==> src/rtl/johnson_seq_ctrl.sv <==
// Round-counting sequencer around an N-bit Johnson counter with hold, abort and phase decode.
// Build macro JOHNSON_SELFCORRECT_EN adds illegal-Q recovery with an err strobe.
module johnson_seq_ctrl #(
  parameter int N  = 4,
  parameter int RW = 8
) (
  input  logic           clk,
  input  logic           reset,
  input  logic           start,
  input  logic           stop,
  input  logic           hold,
  input  logic [RW-1:0]  rounds,
  output logic [N-1:0]   Q,
  output logic [2*N-1:0] phase,
  output logic [1:0]     state,
  output logic           busy,
  output logic [RW-1:0]  round_cnt,
  output logic           done,
  output logic           aborted,
  output logic           err
);

`ifdef JOHNSON_SELFCORRECT_EN
  localparam bit self_correct_en = 1'b1;
`else
  localparam bit self_correct_en = 1'b0;
`endif

  typedef enum logic [1:0] {
    ST_IDLE  = 2'd0,
    ST_RUN   = 2'd1,
    ST_PAUSE = 2'd2,
    ST_DONE  = 2'd3
  } state_e;

  localparam logic [N-1:0] LastState = {{(N-1){1'b0}}, 1'b1};

  state_e        state_q;
  logic [N-1:0]  q_q;
  logic [RW-1:0] cnt_q;
  logic [RW-1:0] rounds_q;
  logic          arm_q;
  logic          done_q;
  logic          aborted_q;
  logic          err_q;

  logic [N-1:0]  q_d;
  logic [RW-1:0] cnt_d;
  logic [N-1:0]  walk;
  logic          illegal_d;
  int            edges;

  function automatic logic [N-1:0] johnson_step(input logic [N-1:0] v);
    return {~v[0], v[N-1:1]};
  endfunction

  assign q_d   = johnson_step(q_q);
  assign cnt_d = cnt_q + RW'(1);

  // Walk the legal sequence from 0 and flag the position that matches Q.
  always_comb begin
    // NOTE: every output of a combinational block gets a default first, so no path leaves it unassigned and no latch is inferred.
    walk  = '0;
    phase = '0;
    for (int k = 0; k < 2*N; k++) begin
      // NOTE: blocking assignments here, because walk must update within this pass of the loop.
      phase[k] = (q_q == walk);
      walk     = johnson_step(walk);
    end
  end

  // A legal Johnson word has at most one boundary between its run of ones and its run of zeros.
  always_comb begin
    edges = 0;
    for (int i = 0; i < N-1; i++) begin
      if (q_q[i] != q_q[i+1]) edges++;
    end
    illegal_d = (edges > 1);
  end

  always_ff @(posedge clk) begin
    // NOTE: sequential state uses non-blocking assignments so every register samples pre-edge values.
    if (reset) begin
      state_q   <= ST_IDLE;
      q_q       <= '0;
      cnt_q     <= '0;
      rounds_q  <= '0;
      arm_q     <= 1'b0;
      done_q    <= 1'b0;
      aborted_q <= 1'b0;
      err_q     <= 1'b0;
    end else begin
      done_q    <= 1'b0;
      aborted_q <= 1'b0;
      err_q     <= 1'b0;
      if (self_correct_en && illegal_d) begin
        q_q   <= '0;
        err_q <= 1'b1;
      end else begin
        unique case (state_q)
          ST_IDLE: begin
            if (start && !stop) begin
              state_q  <= ST_RUN;
              rounds_q <= rounds;
              cnt_q    <= '0;
              q_q      <= '0;
              arm_q    <= 1'b1;
            end
          end
          ST_RUN: begin
            if (stop) begin
              state_q   <= ST_IDLE;
              q_q       <= '0;
              cnt_q     <= '0;
              aborted_q <= 1'b1;
            end else if (hold) begin
              state_q <= ST_PAUSE;
            end else if (arm_q) begin
              arm_q <= 1'b0;
            end else begin
              q_q <= q_d;
              if (q_q == LastState) begin
                cnt_q <= cnt_d;
                if (rounds_q != '0 && cnt_d == rounds_q) begin
                  state_q <= ST_DONE;
                  done_q  <= 1'b1;
                end
              end
            end
          end
          ST_PAUSE: begin
            if (stop) begin
              state_q   <= ST_IDLE;
              q_q       <= '0;
              cnt_q     <= '0;
              aborted_q <= 1'b1;
            end else if (!hold) begin
              state_q <= ST_RUN;
            end
          end
          ST_DONE: begin
            state_q <= ST_IDLE;
          end
        endcase
      end
    end
  end

  assign Q         = q_q;
  assign state     = state_q;
  assign busy      = (state_q == ST_RUN) || (state_q == ST_PAUSE);
  assign round_cnt = cnt_q;
  assign done      = done_q;
  assign aborted   = aborted_q;
  assign err       = err_q;

endmodule

==> config.mk <==
export PLATFORM = asap7
export DESIGN_NAME = johnson_seq_ctrl
export DESIGN_NICKNAME = d
export VERILOG_FILES = /design/src/rtl/johnson_seq_ctrl.sv
export SDC_FILE = /design/constraint.sdc
export NUM_CORES = 1
export LEC_CHECK = 0
export ABC_AREA = 1
export BUFFER_PORTS_ARGS = -buffer_cell BUFx2_ASAP7_75t_R
export CORE_UTILIZATION = 60
export CORNER = WC
export DETAILED_ROUTE_END_ITERATION = 7
export PLACE_DENSITY = 0.92
export SLEW_MARGIN = 0
export SYNTH_ARGS = -nofsm -noshare
export SYNTH_HDL_FRONTEND = slang
export SYNTH_SLANG_ARGS = --single-unit
==> constraint.sdc <==
# times in ps, capacitances in fF
create_clock -name clk -period 870 [get_ports clk]
set_input_delay 174 -clock clk [delete_from_list [all_inputs] [get_ports clk]]
set_output_delay 174 -clock clk [all_outputs]
set_load 2 [all_outputs]
======== After elaboration in Yosys (flattened, before gate mapping) ========
Index checks and enable logic that the tools add are counted.
cells by class
  add/subtract/negate cells ............... 1
  equal/unequal tests ..................... 22
  muxes and demuxes ....................... 28
  bitwise gates (word level) .............. 4
  reductions and logical operators ........ 17
operator list
  operator             count
  $mux 8               6
  $pmux 8 s3           1
  $mux 4               5
  $eq 4x4->1 const B   4
  $mux 2               8
  $ne 3x3->1 const B   4
  $ne 4x4->1 const B   3
  $pmux 4 s3           1
  $reduce_and 5->1     2
  $add 8x1->8 const B  1
  $eq 8x8->1           1
  $ne 2x2->1 const B   4
  $pmux 2 s4           1
  $reduce_bool 8->1    1
  $reduce_and 6->1     1
  $reduce_or 6->1      1
  $mux 1               5
  $eq 2x2->1 const B   2
  $eq 4x1->1 const B   1
  $eq 4x2->1 const B   1
  $eq 4x3->1 const B   1
  $logic_not 4->1      1
  $not 1->1            4
  $reduce_and 4->1     1
  10 further kinds     12
storage, ports and cells
  register bits ........................... 25
  input port bits ......................... 13
  output and inout bits ................... 26
  logic and storage cells ................. 79

======== Depth between registers and ports, before layout ========
Gate-level depths: netlist (run 1).
  depth in word-level cells ............... 9
  mapped depth ............................ 10
  gate-level depth less buffers ........... 10

======== Worst setup path after synthesis (run 1) ========
No wires, ideal clock.
  path type ............................... input -> register
  start point ............................. input stop
  end point ............................... register cnt_q[5], in the netlist round_cnt[5]
  library setup time ...................... 28.3 ps
  arrival time ............................ 443.0 ps
  required time ........................... 841.7 ps
  path slack .............................. 398.7 ps
  cell stages on the path ................. 9
  path buffers ............................ 1
  cell sequence ........................... INVx1 > AND3x1 > BUFx3 > AND2x4 > INVx2 > NOR2x2 > AND2x2 > AND3x1 > OA21x2
between the ends
  word-level cells in the longest chain between the ends .. 4
  elaborated cells between the ends (all ways) .. 10
  classes of those cells .................. 5 x eq/ne; 2 x mux; 3 x reduce/logical
ends and longest elaborated chain
  element                            line  source
  start: declaration                 10    input logic stop,
  $logic_not 1->1                    102   if (start && !stop) begin
  $logic_and 1x1->1                  102
  $ne 2x2->1 (no source line)        n/a
  $reduce_and 6->1 (no source line)  n/a
  end signal: assignment             123   cnt_q <= cnt_d;
  end: declaration                   40    logic [RW-1:0] cnt_q;
Parallel ways exist; a longest one is shown, timed or not.
A chain may end at the register's enable or synchronous reset.

======== Worst setup path after layout (run 1) ========
  start point ............................. register q_q[1], in the netlist Q[1]
  end point ............................... output phase[7]
between the ends
  word-level cells in the longest chain between the ends .. 1
ends and longest elaborated chain
  element                   line  source
  start: declaration        39    logic [N-1:0] q_q;
  start signal: assignment  121   q_q <= q_d;
  $eq 4x1->1                67    phase[k] = (q_q == walk);
  end: declaration          14    output logic [2*N-1:0] phase,
Every way passes these cells.

==> results of run 1 <==
-- kinds of logic after synthesis --
| kind of cell | count (synthesis) |
|---|---|
| flops | 25 |
| compound gates | 53 |
| buf+inv | 42 |
| xor+xnor | 7 |
| simple gates | 82 |
| other cells | 1 |
-- worst reg2reg max path: stages (launching register included) --
cell      delay [ps]
DFFHQNx1         121
NAND2x1           41
AO21x1            38
NAND2x1           15
AO21x2            46
AO21x2            54
NOR2x2            61
OAI21x1           32
AOI21x1           26
-- Yosys cell counts, types with 4 or more instances --
cell type / number
XOR2x2: 6
NAND3x1: 4
OAI21x1: 11
AND3x1: 13
AND2x2: 15
DFFHQNx1: 25
BUFx3: 4
BUFx2: 4
INVx1: 25
INVx2: 7
OA21x2: 17
NOR2x2: 4
AO21x1: 8
AOI21x1: 13
NAND2x1: 20
NOR2x1: 17
-- power breakdown --
group	leakage, nW	internal (W)	switching, W	total, W
sequential	66.3	0.0000328	0.00000446	0.0000373
clock	7.07	0.00000660	0.00000842	0.0000150
combinational	297	0.0000175	0.0000215	0.0000393
total	371	0.0000569	0.0000344	0.0000916
-- registers in the layout, summed over array words and instances (netlist names) --
name,cells
Q,4
aborted,1
arm_q,1
done,1
round_cnt,8
rounds_q,8
state,2
-- stage by stage --
stage	std cells	total power [W]	setup WS, ps	utilization	hold slack (ps)
detailed placement	284	0.0000779	323	0.703	105
finish	288	0.0000916	348	0.714	102
global placement	284	0.0000775	333	0.703	104
floorplan	210	0.0000738	399	-	98.5
global route	288	0.0000944	337	0.714	106
CTS	288	0.0000918	346	0.714	103
-- worst min-delay path by stage --
stage,start,endpoint,slack [ps],cells after the start
final,state[1],state[1],102,1
after global routing,state[1],state[1],106,1
after CTS,state[1],state[1],103,1
after detailed placement,state[1],state[1],105,1
after global placement,state[1],state[1],104,1
after floorplan,state[1],state[1],98,1
-- metal layers --
layer,vias up,routed length [um]
M7,-,0
M3,88,201
M5,0,22
M2,882,147
M1,729,-
M6,0,0
M4,24,41
-- final cells by class --
| cell class | instances | area share |
|---|---|---|
| inverters | 33 | 0.0568 |
| multi-input cells | 142 | 0.526 |
| flip-flops and latches | 25 | 0.258 |
| repair buffers | 37 | 0.0955 |
| tie cells | 1 | 0.00155 |
| well taps | 46 | 0.0475 |
| clock buffers | 4 | 0.0150 |
==> metrics.md, run 1 <==
| Metric | Value |
|---|---|
| CP max stage delay | roughly 120 ps |
| Cells after Synth | 210 |
| Reg2Reg Capture Point | round_cnt[4] |
| Distinct cells, synth | 27 |
| Routed Antenna Nets | 0 |
| Routed Wire Length | 412 um |
| Clock-pin slew on the worst setup and hold paths | about 70 ps |
| Post_cts resized | 0 |
| P per Cell Area | 3240 nW/um^2 |
| Design Area, Final | 28.2 um^2 |
| Vias in the first global route | 1641 |
| Worst R2R Path Depth | 8 |
| Flops & latches, synth | 25 |
| Htree depth | 1 |
| Area Growth Syn to Fin | 14.4% |
| Commonest non-fill, non-tap cells in the layout | BUFx2 (40), DFFHQNx1 (25), INVx1 (25) |
| Share of flip-flops with an asynchronous set or reset | 0 |
| Syn Nets | 223 |
| 1st-iter DRT viols | 19 |
| Clock Latency Late Sink | between 70 and 80 ps |
| TritonCTS clock tree | done |
| Vias | 1723 |
| Worst setup path start | Q[1] |
| Dpl cell area | 27.8 um^2 |
| Slew @ Worst Pin | around 260 ps |
| Row count | 23 |
| P_leak | between 300 and 400 nW |
| Hold Path Class | reg -> reg |
| Most used routing layer | M3 |
| Reg2Reg Launch Point | state[0] |
| Longest Clk Path Bufs | 2 |
| FILL cells | 221 |
| M3 usage | 0.160 |
| VDD IR max | 1.34 mV |
| DR DRC count | 0 |
| XOR/XNOR share of the synthesized area | 0.0455 |
| Crit. End Element | output port |
| Initial Utilization | 0.624 |
| CTS sink cnt | 25 |
| CP max FO | 5 |
| Total GRT Usage | 0.0757 |
| I/O Buffers | 37 |
| Die Y-Extent | 8.41 um |
| Critical Path RT | slightly below 700 ps |
| Ratio of cells with drive above 1 in the final layout | 0.409 |
| Worst setup path end | phase[7] |
| Cell taking the most area after synthesis | DFFHQNx1 |
| Peak Freq | 1920 MHz |
| Simple-gate share of the synthesized area | 0.326 |
| RSZ-0062 raised after global routing | false |
| I/O pin cnt | 39 |
| Post-synthesis adder-cell area fraction | 0 |
| Slowest-stage cell, CP | DFFHQNx1 |
| Tcrit/Tclk final | 0.600 |
| Hold Fails Final Rpt | 0 |
| Largest cells by area after synthesis | DFFHQNx1 (30%), NAND2x1 (7.1%), OA21x2 (7.0%), AOI21x1 (6.1%), NOR2x1 (6.0%) |
| WP data arrival | 348 ps |
| Yosys top cell area share | 0.295 |
| Relative slew slack | 0.178 |
| Total stage count of the critical path | 5 |
| Sum Neg Setup Slack | 0 ps |
| Avg Cell Area, Syn | ~0.12 um^2 |
| Core Footprint | 39.6 um^2 |
| Final Max Tran Viols | 0 |
| Critical path's top delay family | flip-flops |
| M2 Usage GRT | 0.150 |
| Max-Cap Viols | 0 |
| GP Congestion | 0.496 |
| CTS Hold Bufs | 0 |
| Die area | ~71 um^2 |
| FF+latch area | 7.29 um^2 |
| Postcts setup bufs | 0 |
| CTS Buf Count | 3 |
| Post-DP HPWL | ~350 um |
| GRT overflow | 0 |
| Drt pass-1 iters | 2 |
| Buf/Inv on CP | 3 |
| Setup CP Type | reg -> out |
| First-pass GRT wire length | slightly below 700 um |
| Clock Root Buffer | BUFx2 |
| Clock skew | 7.65 ps |
| Largest net degree at the start of global routing | 24 |
| Total Nets Final | 256 |
| Compound-gate portion of the synthesized area | 0.230 |
| Fin crit period | 522 ps |
| Top_reg_cell synth | DFFHQNx1 |
| Register area share after synthesis | 0.295 |
| Die W | 8.41 um |
| Commonest non-fill, non-tap cell in the layout | BUFx2 |
| # diodes | 0 |
| Critical-path cell list | INVx2 -> NOR2x1 -> NAND2x1 -> INVx1 -> BUFx2 |
| Multi-input gate area | 14.8 um^2 |
| M4 usage | 0.0258 |
| Ys Warns | 1 |
| Flop-to-flop setup slack | between 400 and 500 ps |
| Status | finished, final reports clean |
| Final setup violation count | 0 |
| Largest family of logic cells by synthesized area | simple AND/OR/NAND/NOR gates |
| Area of the mapped netlist | about 25 um^2 |
| Worst setup SP type | flop |
| Routed len/inst | 1.43 um |
| Vias per Instance | 5.98 |
No activity file was read; power rests on OpenSTA's default activity.
==> inputs of run 2 (changes only) <==
- CORE_UTILIZATION: 60 -> 50
- PLACE_DENSITY: 0.92 -> 0.83
- clock period: 870 -> 475 ps (I/O delays scaled with it)
==> run 2 against run 1 <==
  * Flip-flop and latch count stayed put
  * Count of clock-buffer cells in the layout unchanged
  * Setup slack worse by 330 ps
  * Routed wire length rose by 3.2%
  * Cell area grew 2.8%
  * Die area increased by 15%
  * Sequential share of layout area down 0.71 points
  * First-iteration DRC count decreased by 63%
  * Clock skew is 1.4 ps higher
  * Register-to-register slack worse by 400 ps
  * Sequential power up 81%
  * Critical path type is now reg -> reg
==> metrics.md, run 2 (synthesized netlist as in run 1, its figures left out) <==
| Metric | Value |
|---|---|
| 1st-iter DRT viols | 7 |
| Drt pass-1 iters | 2 |
| Final setup violation count | 0 |
| Dpl cell area | about 28 um^2 |
| Total Nets Final | 262 |
| P_leak | 385 nW |
| Vias | 1761 |
| Hold Fails Final Rpt | 0 |
| Int Power | 0.000115 W |
| Routed Wire Length | between 400 and 500 um |
| Setup CP Type | reg -> reg |
| Setup ws final | 19.1 ps |
| Ratio of cells with drive above 1 in the final layout | 0.423 |
| VDD IR max | 2.04 mV |
| Critical Path RT | 528 ps |
| Post-place setup slack | 21.3 ps |
| # diodes | 0 |
| Clock Root Buffer | BUFx2 |
| I/O Buffers | 37 |
| CTS sink cnt | 25 |
| Sw power | 0.0000633 W |
| Initial Utilization | 0.525 |
| Relative slew slack | 0.354 |
| Crit. End Element | flop |
| I/O pin cnt | 39 |
| CP max FO | 13 |
| Post-DP HPWL | 347 um |
| Total GRT Usage | 0.0700 |
| DR DRC count | 0 |
| Vias per Instance | 5.91 |
| Commonest non-fill, non-tap cell in the layout | BUFx2 |
| Max-Cap Viols | 0 |
| Hold Path Class | in -> reg |
| Htree depth | 1 |
| Core Footprint | 47.0 um^2 |
| Commonest non-fill, non-tap cells in the layout | BUFx2 (45), DFFHQNx1 (25), INVx1 (25) |
| Clk network pwr share | 0.207 |
| Switching share of total power | 0.354 |
| Die W | 9.03 um |
| First-pass GRT wire length | between 700 and 800 um |
| P per Cell Area | between 6000 and 7000 nW/um^2 |
| Fin crit period | 456 ps |
| Design Area, Final | 29.0 um^2 |
| Clock skew | 9.05 ps |
| Tcrit/Tclk final | 0.960 |
| Row count | 25 |
| FILL cells | 274 |
| Clock Latency Late Sink | 76 ps |
| Sum Neg Setup Slack | 0 ps |
| TritonCTS clock tree | done |
| Vias in the first global route | 1730 |
| Die Y-Extent | 9.03 um |
| WP data arrival | 509 ps |
| Status | finished, final reports clean |
| CTS Buf Count | 3 |
| Logic gate share of total power | 0.415 |
| Worst setup SP type | flop |
| Routed Antenna Nets | 0 |
| Longest Clk Path Bufs | 2 |
| Sequential power share | 0.378 |
| Routed len/inst | 1.43 um |
| Final Max Tran Viols | 0 |
| Post_cts resized | 0 |
| Largest net degree at the start of global routing | 17 |
| Slew @ Worst Pin | 207 ps |
| GP Congestion | 0.499 |
| GRT overflow | 0 |
| Die area | 81.5 um^2 |
| Area Growth Syn to Fin | 17.7% |
| RSZ-0062 raised after global routing | false |
| Clock-pin slew on the worst setup and hold paths | 70 ps |
| Peak Freq | 2190 MHz |
## run 2: cell type report
class                      count  area (um^2)  area share
multi-input combinational    142         14.8       0.511
sequential                    25         7.29       0.251
timing repair buffer          43         3.15       0.108
inverter                      33         1.60      0.0552
tap                           50         1.46      0.0502
clock buffer                   4        0.656      0.0226
tie                            1       0.0437     0.00151
## run 2: layer usage
metal | global-route usage | routed length, um | vias up
M5 | 0.0273 | 20 | 0
M1 | - | - | 741
M3 | 0.143 | 207 | 71
M4 | 0.0219 | 31 | 23
M6 | 0 | 0 | 0
M2 | 0.148 | 166 | 926
M7 | 0 | 0 | -
## run 2: per-stage QoR
stage | total power (W) | cells | hold slack, ps | util
floorplan | 0.000135 | 210 | 98.5 | -
global placement | 0.000143 | 293 | 103 | 0.602
detailed placement | 0.000143 | 293 | 105 | 0.602
CTS | 0.000179 | 297 | 38.4 | 0.616
global route | 0.000185 | 298 | 33.4 | 0.618
finish | 0.000179 | 298 | 40.9 | 0.618
## run 2: power groups by stage
stage	Combinational, W	Sequential (W)	Clock [W]
after floorplan	0.0000651	0.0000697	0
after global placement	0.0000729	0.0000697	0
after detailed placement	0.0000735	0.0000698	0
after CTS	0.0000741	0.0000677	0.0000377
after global routing	0.0000781	0.0000681	0.0000389
final	0.0000741	0.0000676	0.0000369
## run 2: repair_timing
item,in CTS,in global routing
setup endpoints to repair,0,1
hold buffers,0,0
setup buffers,0,1
## run 2: critical path, stage by stage (launching register included)
cell and delay, ps:
DFFHQNx1 125, NAND2x1 39, AO21x1 38, NAND2x1 15, AO21x2 46, AO21x2 53
NOR2x2 58, OAI21x1 30, AOI21x1 26
## run 2: path summary, 6_finish.rpt
path	from	end	cells past startpoint	slack [ps]
max	state[1]	round_cnt[1]	8	19
min	stop	aborted	2	41
max reg2reg	state[1]	round_cnt[1]	8	19
min reg2reg	state[1]	state[1]	1	104
